--- config.mk ---
export PLATFORM = asap7
export DESIGN_NAME = tc_cmd_receiver
export DESIGN_NICKNAME = d
export VERILOG_FILES = /design/src/rtl/tc_cmd_receiver.sv
export SDC_FILE = /design/constraint.sdc
export NUM_CORES = 1
export LEC_CHECK = 0
export ABC_AREA = 1
export BUFFER_PORTS_ARGS = -buffer_cell BUFx2_ASAP7_75t_R
export CORE_MARGIN = 1
export CORE_UTILIZATION = 45
export CORNER = TC
export CTS_CLUSTER_DIAMETER = 10
export DETAILED_ROUTE_END_ITERATION = 10
export PLACE_DENSITY_LB_ADDON = 0.12
export SYNTH_ARGS = -nofsm -noshare
export SYNTH_HDL_FRONTEND = slang
export SYNTH_SLANG_ARGS = --single-unit
--- constraint.sdc ---
# times in ps, capacitances in fF
create_clock -name Ph0 -period 400 [get_ports Ph0]
set_clock_uncertainty 10 [all_clocks]
set_input_delay 60 -clock Ph0 [delete_from_list [all_inputs] [get_ports Ph0]]
set_output_delay 60 -clock Ph0 [all_outputs]
set_load 3 [all_outputs]
--- src/rtl/tc_cmd_receiver.sv ---
// TinyComp command receiver: buffers LastALU words in a FIFO, decodes them and
// issues up to two DDR operations per word over a valid/ready handshake.
module tc_cmd_receiver #(
    parameter int DEPTH     = 8,
    parameter int RANK_BITS = 1
) (
    input  logic                   Ph0,
    input  logic                   Reset,
    input  logic [33:0]            LastALU,
    input  logic                   injectTC5address,
    input  logic                   InhibitDDR,
    input  logic                   ClearErr,
    output logic                   cmdValid,
    input  logic                   cmdReady,
    output logic [2:0]             cmdOut,
    output logic [2:0]             bankOut,
    output logic [13:0]            rowOut,
    output logic [13:0]            colOut,
    output logic [RANK_BITS-1:0]   rankOut,
    output logic                   overflow,
    output logic [$clog2(DEPTH):0] fifoCount
);

    localparam int AW = $clog2(DEPTH);
    localparam logic [AW:0] FULL_COUNT = (AW+1)'(DEPTH);

    localparam logic [1:0] S_IDLE = 2'd0;
    localparam logic [1:0] S_PRI  = 2'd1;
    localparam logic [1:0] S_ALT  = 2'd2;

    logic [33:0]          mem [DEPTH];
    logic [AW-1:0]        wr_ptr;
    logic [AW-1:0]        rd_ptr;
    logic [1:0]           state;
    logic                 full;
    logic                 empty;
    logic                 push;
    logic                 pop;
    logic                 accept;

    logic [33:0]          head;
    logic [2:0]           head_cmd;
    logic [2:0]           head_alt;
    logic [2:0]           head_bank;
    logic [13:0]          head_row;
    logic [13:0]          head_col;
    logic [RANK_BITS-1:0] head_rank;
    logic                 unused_bits;

    assign head      = mem[rd_ptr];
    assign head_cmd  = head[30:28];
    assign head_alt  = head[33:31];
    assign head_bank = head[11:9];
    assign head_row  = head[25:12];
    assign head_col  = {4'b0, head[7:0], 2'b0};
    assign head_rank = head[26 +: RANK_BITS];
    assign unused_bits = ^{head[8], head[33:26]};

    assign full   = (fifoCount == FULL_COUNT);
    assign empty  = (fifoCount == '0);
    assign accept = cmdValid & cmdReady;

    // An entry leaves the FIFO once its last operation is accepted, or at once
    // when it carries no operation at all.
    always_comb begin
        pop = 1'b0;
        case (state)
            S_IDLE:  pop = !empty && !InhibitDDR && (head_cmd == 3'd0) && (head_alt == 3'd0);
            S_PRI:   pop = accept && (head_alt == 3'd0);
            S_ALT:   pop = accept;
            default: pop = 1'b0;
        endcase
    end

    // A full FIFO still takes a word when the head leaves at the same edge.
    assign push = injectTC5address && (!full || pop);

    always_ff @(posedge Ph0) begin
        if (push) begin
            mem[wr_ptr] <= LastALU;
        end
    end

    always_ff @(posedge Ph0 or negedge Reset) begin
        if (!Reset) begin
            wr_ptr    <= '0;
            rd_ptr    <= '0;
            fifoCount <= '0;
            overflow  <= 1'b0;
        end else begin
            if (push) begin
                wr_ptr <= wr_ptr + 1'b1;
            end
            if (pop) begin
                rd_ptr <= rd_ptr + 1'b1;
            end
            case ({push, pop})
                2'b10:   fifoCount <= fifoCount + 1'b1;
                2'b01:   fifoCount <= fifoCount - 1'b1;
                default: fifoCount <= fifoCount;
            endcase
            if (injectTC5address && !push) begin
                overflow <= 1'b1;
            end else if (ClearErr) begin
                overflow <= 1'b0;
            end
        end
    end

    // Operation outputs are registered; they only change on an accept or when
    // a new entry is started, so they stay stable under backpressure.
    always_ff @(posedge Ph0 or negedge Reset) begin
        if (!Reset) begin
            state    <= S_IDLE;
            cmdValid <= 1'b0;
            cmdOut   <= '0;
            bankOut  <= '0;
            rowOut   <= '0;
            colOut   <= '0;
            rankOut  <= '0;
        end else begin
            case (state)
                S_IDLE: begin
                    if (!empty && !InhibitDDR) begin
                        if (head_cmd != 3'd0) begin
                            state    <= S_PRI;
                            cmdValid <= 1'b1;
                            cmdOut   <= head_cmd;
                            bankOut  <= head_bank;
                            rowOut   <= head_row;
                            rankOut  <= head_rank;
                            colOut   <= '0;
                        end else if (head_alt != 3'd0) begin
                            state    <= S_ALT;
                            cmdValid <= 1'b1;
                            cmdOut   <= head_alt;
                            bankOut  <= head_bank;
                            rowOut   <= head_row;
                            rankOut  <= head_rank;
                            colOut   <= head_col;
                        end
                    end
                end
                S_PRI: begin
                    if (accept) begin
                        if (head_alt != 3'd0) begin
                            state  <= S_ALT;
                            cmdOut <= head_alt;
                            colOut <= head_col;
                        end else begin
                            state    <= S_IDLE;
                            cmdValid <= 1'b0;
                        end
                    end
                end
                S_ALT: begin
                    if (accept) begin
                        state    <= S_IDLE;
                        cmdValid <= 1'b0;
                    end
                end
                default: begin
                    state    <= S_IDLE;
                    cmdValid <= 1'b0;
                end
            endcase
        end
    end

endmodule

Word level (Yosys, flattened, before mapping)
Memory sizes are Yosys's and may differ from the RTL's.
Index checks and enable logic that the tools add are counted.

storage, ports and cells
  register bits = 49
  memory bits (writable) = 272
  bits of input ports = 40
  memories = 1

cells by class
  add/subtract/negate cells = 4
  eq/ne operators = 10
  muxes and demuxes = 36
  bitwise logic cells = 1
  reduce and logical (&&, ||, !) cells = 25

memory list
  name  depth  bits a word  rd ports  clocked after Yosys merged registers in  wr ports  RTL line  text
  mem   8      34           1         0                                        1         31        logic [33:0] mem [DEPTH];

operators by type and width
  cell                                                                    count
  14-bit two-way mux                                                      6
  14-bit one-hot mux with 2 select lines                                  1
  3-bit two-way mux                                                       6
  1-bit two-way mux                                                       12
  2-bit two-way mux                                                       6
  2-bit inequality test (second input constant)                           4
  4-bit one-hot mux with 2 select lines                                   1
  2-bit nonzero test                                                      4
  3-bit by 1-bit adder with 3-bit output (second input constant)          2
  1-bit logical AND                                                       6
  3-bit logical NOT                                                       2
  1-bit one-hot mux with 3 select lines                                   2
  2-bit one-hot mux with 3 select lines                                   1
  3-bit one-hot mux with 2 select lines                                   1
  3-bit AND reduction                                                     2
  3-bit nonzero test                                                      2
  5-bit AND reduction                                                     1
  4-bit by 1-bit adder with 4-bit output (second input constant)          1
  2-bit by 1-bit equality test with 1-bit output (second input constant)  2
  2-bit equality test (second input constant)                             2
  4-bit equality test (second input constant)                             1
  1-bit logical NOT                                                       4
  4-bit logical NOT                                                       1
  4-bit AND reduction                                                     1
  5 further kinds                                                         5

Logic depth before layout (Yosys ltp)
Gate-level depths: netlist of run 1.

  depth after elaboration = 11
  mapped depth = 16

Worst setup path before layout of run 1
No wires, ideal clock.

  path type = register to register
  from = register rd_ptr[1]
  to = memory mem[4][31]
  setup time = 20.4 ps
  arrival = 410.5 ps
  data required time = 369.6 ps
  setup slack = -41.0 ps
  cell stages (with the launch flop) = 15
  path through = DFFASRHQNx1 BUFx3 BUFx3 AOI21x1 OAI21x1 NAND2x1 NOR2x1 NAND3x1 OAI21x1 OAI21x1 NOR2x2 BUFx3 BUFx3 AO21x1 NAND2x1

between the ends
  cells in the longest elaborated chain, start to end = 9

ends and longest elaborated chain
  item                                         RTL line  text
  start: declaration                           33        logic [AW-1:0] rd_ptr;
  start signal: assignment                     95        rd_ptr <= rd_ptr + 1'b1;
  memory read 8 x 34 bit (*)                   n/a
  3-bit logical NOT                            68        S_IDLE: pop = !empty && !InhibitDDR && (head_cmd == 3'd0) && (head_alt == 3'd0);
  1-bit logical AND (2 in series)              68
  1-bit one-hot mux with 3 select lines (*)    67        case (state)
  1-bit logical OR (*)                         76        assign push = injectTC5address && (!full || pop);
  1-bit logical AND (*)                        76
  1-bit two-way mux (*)                        79        if (push) begin
  1-bit two-way mux (not written as such) (*)  80        mem[wr_ptr] <= LastALU;
  end: declaration                             31

Every way passes the cells marked *; elsewhere a longest branch is shown, timed or not.

Worst setup path in the final report of run 1
  from = register rd_ptr[0]
  to = memory mem[1][23]

The elaborated chain is that of the path after synthesis.

==> results by group, run 1 <==
Global route
  • Vias in the first global route: 15800
  • GRT overflow: 0
  • GR Util All Layers: 11.4%
  • First-pass GRT wire length: 8920 um
  • Pin count of the biggest net entering global routing: 88

Power and ir drop
  • Gate power share: 55.9%
  • Int Pwr: 3.63 mW
  • Sequential share of power: 33.0%
  • Total Power: 6.07 mW
  • Clk pwr share: 11.1%
  • VDD IR max: 7020 uV
  • Switching part of the total power: 40.3%
  • Static Leak: 206 nW
  • P per Cell Area: 23300 nW/um^2
  • NetSw: 2.45 mW

Synthesis
  • Top-area cell type share of the netlist area: 32.2%
  • Sequential area share after synthesis: 40.2%
  • Ys async rst share: 16.1%
  • Top post-synthesis cells by area: DFFHQNx1 (32%), AO21x1 (15%), NAND2x1 (11%), DFFASRHQNx1 (8.0%), OR4x1 (7.0%)
  • YS warnings: 1
  • Main synth FF type: DFFHQNx1
  • Adder-cell share of the synthesized area: 0.0880%
  • Netlist cell types: 35
  • Post-Syn Area per Cell: 0.124 sq um
  • Xor and xnor area share after synthesis: 0.622%
  • Main combinational cell family by area after synthesis: simple AND/OR/NAND/NOR gates
  • Post-synthesis compound-gate area fraction: 24.5%
  • Simple-Gate Fraction of Synth Area: 26.3%
  • Netlist Area Pre-Place: 232 sq um
  • Syn Inst Count: 1864
  • Most common cell in the synthesized netlist: AO21x1
  • Top cells by count, synth: AO21x1 (391), NAND2x1 (294), DFFHQNx1 (256), OR4x1 (160), BUFx2 (134)
  • Cell taking the most area after synthesis: DFFHQNx1
  • FF+latch count, synth: 305

Setup path
  • CP peak stage delay: 66 ps
  • Crit path buf inv count: 4
  • Critical path data required time: 461 ps
  • Setup Crit Path Kind: reg -> reg
  • Delay-heaviest family, CP: buffers and inverters
  • Max FO, Critical Path: 19
  • Slowest library cell on the worst path: DFFASRHQNx1
  • Arrival time worst endpoint: 515 ps
  • Crit start category: flip-flop
  • Crit end category: flip-flop
  • CP Cell Sequence: BUFx5 -> OR2x2 -> AOI21x1 -> OAI21x1 -> NAND2x1 -> NOR2x1 -> AOI21x1 -> OAI21x1 -> OAI21x1 -> BUFx6f -> NOR2x2 -> BUFx6f -> BUFx12f -> AO21x1 -> NAND2x1
  • CP dominant cell by count: OAI21x1

Detailed routing
  • Drt initial violations: 380
  • M2 Wirelength: 2300 um
  • First-pass DRT Iterations: 4
  • Routed Antenna Nets: 0
  • WL final: 5890 um
  • Routed len/inst: 2.69 um
  • DR vias/cell: 7.99
  • Vias after detailed routing: 17500
  • Routed wl M4: 484 um
  • DRC viols: 0
  • Routed length on M3: 3000 um

Clock network
  • CTS buffer count: 19
  • Clock latency at the later pin of the worst-skew pair: 91 ps
  • Clock Tree Buf Depth: 3
  • Number of H-tree levels: 1
  • Root buf cell: BUFx8
  • Clk sinks: 305
  • CTS tree: built
  • Worst-path clk slew: 17 ps

Timing
  • RSZ-0062 raised after global routing: yes
  • Setup violations, final: 298
  • Rel. slew slack: 38.8%
  • Fin crit period: 453 ps
  • Fin. Hold Viols: 0
  • Worst-Margin Slew: 196 ps
  • Setup ws final: -53.3 ps
  • Fin crit share: 113%
  • Fin. max-slew vios: 0
  • Achievable clock frequency: 2210 MHz

Floorplan
  • DIE WIDTH: 24.7 um
  • Die height: 24.7 um
  • Core ar.: 508 sq um
  • Initial core utilization: 45.7%
  • FP Rows: 83
  • # IOs: 81
  • Die area: 610 sq um

Place
  • Routability cong.: 0.531
  • DP HPWL: 3350 um
  • Port-buffer cells: 78

Status
  • Violated checks: negative setup slack
  • Status: finished with violations

Cells and area
  • Total Nets Final: 2051
  • Antenna diodes: 0
  • Area growth syn-to-layout: 12.3%
  • Util after Layout: 51.3%
  • Share of cells above drive strength 1: 21.3%
  • Fillers: 2615

Run
  • MaxCap Viol Count: 0

Hold path
  • Tightest Hold Check Type: in -> async
cells by family (layout without fill, tap and decap cells):
family                     count (synthesis)  count (layout)
DFF                                      305             305
and+or+nand+nor                          661             662
buffers and inverters                    300             409
AOI/OAI and AO/OA                        587             587
xor gates and xnor gates                   9               9
adders and majority gates                  1               1
other                                      1              49
cell usage in the layout, fill, tap and decap left out, drive strengths merged:
master	n
OR3	100
AOI22	24
AO21	391
OR2	7
TIEHI	49
NOR3	3
AO32	5
OAI21	33
BUF	270
OA211	6
NAND3	4
DFFASRHQN	49
OR4	160
AOI21	29
OA21	89
OA22	4
XNOR2	1
NOR2	81
FA	1
CKINVDC	2
NAND2	295
AND2	8
AND3	4
AO22	1
DFFHQN	256
XOR2	8
INV	137
OAI22	5
sequential cells by signal (all words and copies together), names as in the netlist, 2 cells and up:
register / flops
mem: 256
colOut: 14
rowOut: 14
fifoCount: 4
bankOut: 3
cmdOut: 3
rd_ptr: 3
wr_ptr: 3
state: 2
path summary, 6_finish.rpt:
kind                                   from           end  slack [ps]  cells past startpoint
max                               rd_ptr[0]    mem[1][23]         -53                     15
min                                   Reset  fifoCount[2]           3                      2
max reg2reg                       rd_ptr[0]    mem[1][23]         -53                     15
min reg2reg                      colOut[13]    colOut[13]          49                      1
max in group asynchronous             Reset     rowOut[4]         327                      2
min in group Ph0           injectTC5address      overflow          13                      3
power groups by stage:
stage | Sequential [mW] | Clock, mW | Combinational (mW)
floorplan | 2.00 | 0 | 2.69
global placement | 2.03 | 0 | 3.20
detailed placement | 2.04 | 0 | 3.22
CTS | 2.00 | 0.680 | 3.40
global route | 2.03 | 0.706 | 3.55
finish | 2.00 | 0.676 | 3.40
metal layers:
metal | vias to the layer above | share of wire (%) | global-route usage (%)
M6 | 0 | 0 | 0
M5 | 0 | 1.8 | 1.41
M1 | 6611 | - | -
M7 | - | 0 | 0
M3 | 891 | 51 | 24.5
M4 | 84 | 8.2 | 1.68
M2 | 9889 | 39 | 27.6
metrics by stage:
stage	setup TNS [ps]	hold WS, ps	std cells	setup slack [ps]	instance area, sq um
3_3_place_gp	-10829	49.1	2116	-48.7	245
5_1_grt	-15520	2.23	2188	-66.8	261
3_5_place_dp	-11903	48.9	2116	-52.6	245
4_1_cts	-9978	2.17	2188	-46.3	261
6_report	-11631	3.18	2188	-53.3	261
2_1_floorplan	-7729	28.8	1912	-37.0	236
timing repair:
item / CTS / global route
setup endpoints to repair: 300 / 301
pin swaps: 41 / 2
hold endpoints to repair: 2 / 0
setup buffers: 15 / 0
cloned: 21 / 0
gates resized for setup: 86 / 1
hold buffers: 4 / 0
area by class of cell:
class	count	area, sq um	area share (%)
clock buffer	23	6.05	2.32
clock inverter	10	1.41	0.543
inverter	129	5.99	2.30
multi-input combinational	1259	120	46.0
sequential	305	93.2	35.8
tap	166	4.84	1.86
tie	49	2.14	0.822
timing repair buffer	247	27.0	10.3
(Power assumes the default switching activity.)
==> run 2: changes to the inputs <==
- CAP_MARGIN: default -> 20
- REMOVE_ABC_BUFFERS: default -> 1
==> results by group, run 2 (synthesis gave the netlist of run 1 again) <==
Cells and area
  • Fin cells: 2158 (-1.4%)
  • Share of cells above drive strength 1: 19.7% (-1.6 points)
  • Finished Cell Area: 257 sq um (-1.3%)
  • Area growth syn-to-layout: 10.8%
  • Largest registers: mem: 256 flops, colOut: 14 flops, rowOut: 14 flops
  • Fillers: 2691 (+2.9%)
  • Reg area: 93.2 sq um (unchanged)
  • Commonest non-fill, non-tap cells in the layout: AO21x1 (391), NAND2x1 (293), DFFHQNx1 (256), OR4x1 (160), INVx1 (117)
  • Largest Register: mem
  • Max reg flops: 256 (unchanged)
  • Antenna diodes: 0 (unchanged)
  • Area of the multi-input gates: 120 sq um (-0.29%)
  • Total Nets Final: 2018 (-1.6%)
  • Commonest non-fill, non-tap cell in the layout: AO21x1

Place
  • DP HPWL: 3340 um (-0.41%)
  • Routability cong.: 0.546 (+2.8%)
  • Post-place instance area: 243 sq um (-0.81%)
  • Port-buffer cells: 78 (unchanged)
  • Pre-CTS setup slack: -35.8 ps (+16.8 ps)
  • Placed cells: 2100 (-0.76%)

Timing
  • Fin. Hold Viols: 0 (unchanged)
  • Fin crit period: 462 ps (+8.62 ps)
  • Fin. max-slew vios: 0 (unchanged)
  • Fin Setup TNS: -10413 ps (+1218 ps)
  • Setup ws final: -61.9 ps (-8.62 ps)
  • Achievable clock frequency: 2160 MHz (-1.9%)
  • Fin crit share: 115% (+2.2 points)
  • RSZ-0062 raised after global routing: yes
  • Setup violations, final: 289 (-3.0%)
  • Worst-Margin Slew: 195 ps (-1.32 ps)
  • Rel. slew slack: 39.2% (+0.41 points)

Setup path
  • Crit end category: flip-flop
  • Arrival time worst endpoint: 527 ps (+13 ps)
  • Max FO, Critical Path: 33 (+14)
  • Slowest library cell on the worst path: DFFASRHQNx1
  • Crit path buf inv count: 5 (+1)
  • Crit start category: flip-flop
  • Setup Crit Path Kind: reg -> reg
  • Critical path data required time: 466 ps (+4 ps)
  • Delay-heaviest family, CP: buffers and inverters
  • CP peak stage delay: 65 ps (-2 ps)
  • CP Cell Sequence: BUFx6f -> BUFx4 -> NAND2x1 -> AOI21x1 -> OAI21x1 -> NAND2x1 -> NOR2x1 -> AOI21x1 -> OAI21x1 -> OAI21x1 -> BUFx6f -> BUFx12f -> BUFx12f -> OR4x1 -> NAND2x1

Status
  • Status: finished with violations
  • Violated checks: negative setup slack

Clock network
  • Root buf cell: BUFx8
  • Clock Tree Buf Depth: 3 (unchanged)
  • CTS tree: built
  • Clock latency at the later pin of the worst-skew pair: 95 ps (+4 ps)
  • CTS buffer count: 21 (+2)
  • Worst-path clk slew: 19 ps (+2 ps)
  • Clk sinks: 305 (unchanged)
  • Number of H-tree levels: 1 (unchanged)

Hold path
  • Tightest Hold Check Type: in -> reg

Floorplan
  • FP Rows: 83 (unchanged)
  • DIE WIDTH: 24.7 um (unchanged)
  • Die height: 24.7 um (unchanged)
  • # IOs: 81 (unchanged)
  • Die area: 610 sq um (unchanged)
  • Initial core utilization: 45.7% (unchanged)
  • Core ar.: 508 sq um (unchanged)

Detailed routing
  • Highest routed layer: M5
  • WL final: 5500 um (-6.5%)
  • Routed len/inst: 2.55 um (-5.2%)
  • Drt initial violations: 312 (-18%)
  • Vias after detailed routing: 17000 (-2.5%)
  • Routed wl M4: 449 um (-7.2%)
  • M2 Wirelength: 2250 um (-2.2%)
  • DRC viols: 0 (unchanged)
  • DR vias/cell: 7.90 (-1.1%)
  • Routed length on M3: 2720 um (-9.2%)
  • Routed Antenna Nets: 0 (unchanged)
  • First-pass DRT Iterations: 4 (unchanged)

Global route
  • GRT overflow: 0 (unchanged)
  • Vias in the first global route: 15600 (-1.4%)
  • Pin count of the biggest net entering global routing: 65 (-26%)
  • First-pass GRT wire length: 8440 um (-5.4%)
  • GR Util All Layers: 10.6% (-0.79 points)

Power and ir drop
  • P per Cell Area: 23500 nW/um^2 (+0.64%)
  • Static Leak: 200 nW (-3.0%)
  • VDD IR max: 9520 uV (+36%)

Run
  • MaxCap Viol Count: 0 (unchanged)
-- run 2: changes by cell type in the layout (fill, tap and decap cells not counted), sizes merged --
cell / before / now
BUF: 270 / 241
INV: 137 / 134
CKINVDC: 2 / 4
-- run 2: worst reg2reg max path: cells and delay by family, from the launching register on --
family / cells / stage delay [ps]
buffers and inverters: 5 / 188
and+or+nand+nor: 5 / 105
AOI/OAI and AO/OA: 5 / 78
DFF: 1 / 65
-- run 2: final timing paths --
kind / startpoint / endpoint / slack (ps) / cells after the start
min: LastALU[19] / mem[4][19] / 7 / 4
min in group asynchronous: Reset / fifoCount[1] / 14 / 3
max reg2reg: rd_ptr[0] / mem[6][17] / -62 / 15
min reg2reg: colOut[11] / colOut[11] / 49 / 1
max in group asynchronous: Reset / bankOut[1] / 276 / 4
max: rd_ptr[0] / mem[6][17] / -62 / 15
-- run 2: power breakdown --
| part | internal, mW | total (mW) | switching [mW] |
|---|---|---|---|
| Sequential | 1.74 | 2.01 | 0.267 |
| Clock | 0.412 | 0.782 | 0.371 |
| Combinational | 1.47 | 3.24 | 1.77 |
| Total | 3.62 | 6.03 | 2.41 |
-- run 2: per-layer routing --
metal	track usage, %	up-vias
M7	0	-
M6	0	0
M5	1.21	0
M4	1.74	69
M3	21.9	870
M2	26.7	9554
M1	-	6548
-- run 2: per-stage QoR --
step	hold WS, ps	util, %	power [mW]
global placement	49.1	47.9	5.17
floorplan	28.8	-	4.49
finish	7.14	50.6	6.03
CTS	4.95	50.1	5.99
detailed placement	49.1	47.9	5.19
global route	6.28	50.6	6.25
-- run 2: area by class of cell --
cell class / count / area share (%)
clock buffer: 29 / 2.94
clock inverter: 9 / 0.760
inverter: 129 / 2.28
multi-input combinational: 1259 / 46.5
sequential: 305 / 36.3
tap: 166 / 1.88
tie: 49 / 0.834
timing repair buffer: 212 / 8.51
-- run 2: timing repair --
item	4_1_cts	5_1_grt
hold buffers	7	0
setup buffers	1	5
gates resized for setup	24	26
pin swaps	3	6
endpoints found under the setup margin	300	300
hold endpoints to repair	31	0
cloned	0	7
==> run 3: changes to the inputs <==
- clock period: 400 -> 450 ps (I/O delays scaled with it)
==> results by group, run 3 (synthesis gave the netlist of run 1 again) <==
Status
  • Status: finished, final reports clean

Place
  • Port-buffer cells: 78 (unchanged)
  • Routability cong.: 0.542 (-0.73%)
  • Post-place instance area: 239 sq um (-1.7%)
  • DP HPWL: 3170 um (-5.0%)
  • Placed cells: 2058 (-2.0%)
  • Pre-CTS setup slack: -9.91 ps (+25.9 ps)

Clock network
  • CTS buffer count: 21 (unchanged)
  • Clock Tree Buf Depth: 3 (unchanged)
  • Clk sinks: 305 (unchanged)
  • Clock latency at the later pin of the worst-skew pair: 91 ps (-4 ps)
  • Root buf cell: BUFx8
  • Worst-path clk slew: 16 ps (-3 ps)
  • Number of H-tree levels: 1 (unchanged)
  • CTS tree: built

Detailed routing
  • Vias after detailed routing: 16700 (-1.8%)
  • DR vias/cell: 7.92 (+0.30%)
  • Routed Antenna Nets: 0 (unchanged)
  • First-pass DRT Iterations: 4 (unchanged)
  • WL final: 5450 um (-0.98%)
  • Drt initial violations: 235 (-25%)
  • DRC viols: 0 (unchanged)
  • Routed len/inst: 2.58 um (+1.2%)

Timing
  • Fin. Hold Viols: 0 (unchanged)
  • Setup ws final: 9.53 ps (+71.5 ps)
  • Fin. max-slew vios: 0 (unchanged)
  • Worst-Margin Slew: 266 ps (+71.3 ps)
  • Rel. slew slack: 16.9% (-22 points)
  • Fin crit period: 440 ps (-21.5 ps)
  • Achievable clock frequency: 2270 MHz (+4.9%)
  • Fin Setup TNS: 0 ps (+10413 ps)
  • Fin crit share: 97.9% (-18 points)
  • RSZ-0062 raised after global routing: yes
  • Setup violations, final: 0 (-100%)

Floorplan
  • DIE WIDTH: 24.7 um (unchanged)
  • Die area: 610 sq um (unchanged)
  • Core ar.: 508 sq um (unchanged)
  • Die height: 24.7 um (unchanged)
  • Initial core utilization: 45.7% (unchanged)
  • # IOs: 81 (unchanged)
  • FP Rows: 83 (unchanged)

Global route
  • GR Util All Layers: 10.5% (-0.084 points)
  • GRT overflow: 0 (unchanged)
  • First-pass GRT wire length: 8330 um (-1.3%)
  • Pin count of the biggest net entering global routing: 100 (+54%)
  • Vias in the first global route: 15200 (-2.7%)

Setup path
  • Critical path origin: rd_ptr[0]
  • CP dominant cell by count: BUFx6f
  • Critical Path Stages: 16 (+1)
  • Delay-heaviest family, CP: buffers and inverters
  • Crit path buf inv count: 5 (unchanged)
  • Worst reg2reg path depth: 16 (+1)
  • Setup Crit Path Kind: reg -> reg
  • Crit start category: flip-flop
  • Worst setup path end: mem[7][3]
  • Critical path data required time: 513 ps (+48 ps)
  • Max FO, Critical Path: 12 (-64%)
  • Reg2reg setup slack: 10 ps (+71 ps)
  • Terminus of the critical flop-to-flop path: mem[7][3]
  • Crit end category: flip-flop
  • CP peak stage delay: 60 ps (-5 ps)
  • RR Startpoint: rd_ptr[0]
  • Arrival time worst endpoint: 504 ps (-24 ps)
  • Slowest library cell on the worst path: DFFASRHQNx1
  • CP Cell Sequence: BUFx6f -> BUFx6f -> OR2x2 -> AOI21x1 -> OAI21x1 -> NAND2x1 -> NOR2x1 -> AOI21x1 -> OAI21x1 -> OAI21x1 -> BUFx6f -> NOR2x2 -> BUFx6f -> BUFx4f -> AO21x1 -> NAND2x1

Cells and area
  • Max reg flops: 256 (unchanged)
  • Area growth syn-to-layout: 8.42%
  • Commonest non-fill, non-tap cells in the layout: AO21x1 (391), NAND2x1 (292), DFFHQNx1 (256), OR4x1 (160), INVx1 (118)
  • Share of cells above drive strength 1: 18.0% (-1.7 points)
  • Area of the multi-input gates: 120 sq um (+0.12%)
  • Reg area: 93.2 sq um (unchanged)
  • Largest registers: mem: 256 flops, colOut: 14 flops, rowOut: 14 flops
  • Finished Cell Area: 252 sq um (-2.1%)
  • Commonest non-fill, non-tap cell in the layout: AO21x1
  • Antenna diodes: 0 (unchanged)
  • Largest Register: mem
  • Fin cells: 2112 (-2.1%)
  • Total Nets Final: 1973 (-2.2%)
  • Fillers: 2665 (-0.97%)

Hold path
  • Tightest Hold Check Type: in -> async

Run
  • MaxCap Viol Count: 0 (unchanged)

Power and ir drop
  • VDD IR max: 7610 uV (-20%)
  • Total Power: 5.23 mW (-13%)
  • Static Leak: 191 nW (-4.5%)
  • P per Cell Area: 20800 nW/um^2 (-11%)
[run 3: cell types whose count changed in the layout (fill, tap and decap cells not counted), moves of 3 or more]
cell | previous run | this run
INVx3 | 2 | 5
BUFx2 | 86 | 82
BUFx12f | 13 | 6
BUFx6f | 32 | 23
BUFx3 | 75 | 50
NOR2x1 | 75 | 71
NOR2x2 | 6 | 9
[run 3: routing by layer]
| layer | share of wire [%] | track usage, % | up-vias | wire length [um] |
|---|---|---|---|---|
| M1 | - | - | 6456 | - |
| M2 | 42 | 26.2 | 9465 | 2260 |
| M3 | 50 | 22.0 | 729 | 2720 |
| M4 | 7.2 | 1.51 | 77 | 390 |
| M5 | 1.4 | 1.30 | 0 | 74 |
| M6 | 0 | 0 | 0 | 0 |
| M7 | 0 | 0 | - | 0 |
[run 3: repair_timing]
action	4_1_cts	5_1_grt
setup buffers	1	11
gates resized for setup	3	21
setup endpoints to repair	23	228
hold buffers	4	0
cloned	0	1
pin swaps	2	5
hold endpoints to repair	18	0
[run 3: worst min-delay path by stage]
stage | slack [ps] | endpoint
global route | 6 | fifoCount[3]
floorplan | 36 | bankOut[0]
CTS | 6 | fifoCount[3]
finish | 5 | fifoCount[3]
global placement | 50 | colOut[0]
detailed placement | 50 | colOut[0]
[run 3: cell type report]
type                            instances  area share (%)
Multi-Input combinational cell       1258            47.6
Sequential cell                       305            37.1
Timing Repair Buffer                  168            6.43
Clock buffer                           26            2.94
Inverter                              129            2.32
Tap cell                              166            1.92
Clock inverter                         11           0.869
Tie cell                               49           0.852
[run 3: worst register-to-register path: cells and delay by family (launching register included)]
kind                   cells  stage delay [ps]
flip-flops                 1               60
AND/OR/NAND/NOR            5              103
buffers and inverters      5              137
AO/OA/AOI/OAI              6              114
[run 3: report_power, final]
part	internal (mW)	total, mW	leakage [nW]	switching [mW]
Combinational	1.21	2.76	110	1.55
Clock	0.364	0.688	13.1	0.324
Sequential	1.55	1.79	67.2	0.240
[run 3: through the flow]
step / util [%] / hold WS [ps]
2_1_floorplan: - / 36.3
3_3_place_gp: 47.0 / 49.7
3_5_place_dp: 47.0 / 49.5
4_1_cts: 49.0 / 6.43
5_1_grt: 49.5 / 5.62
6_report: 49.5 / 5.44
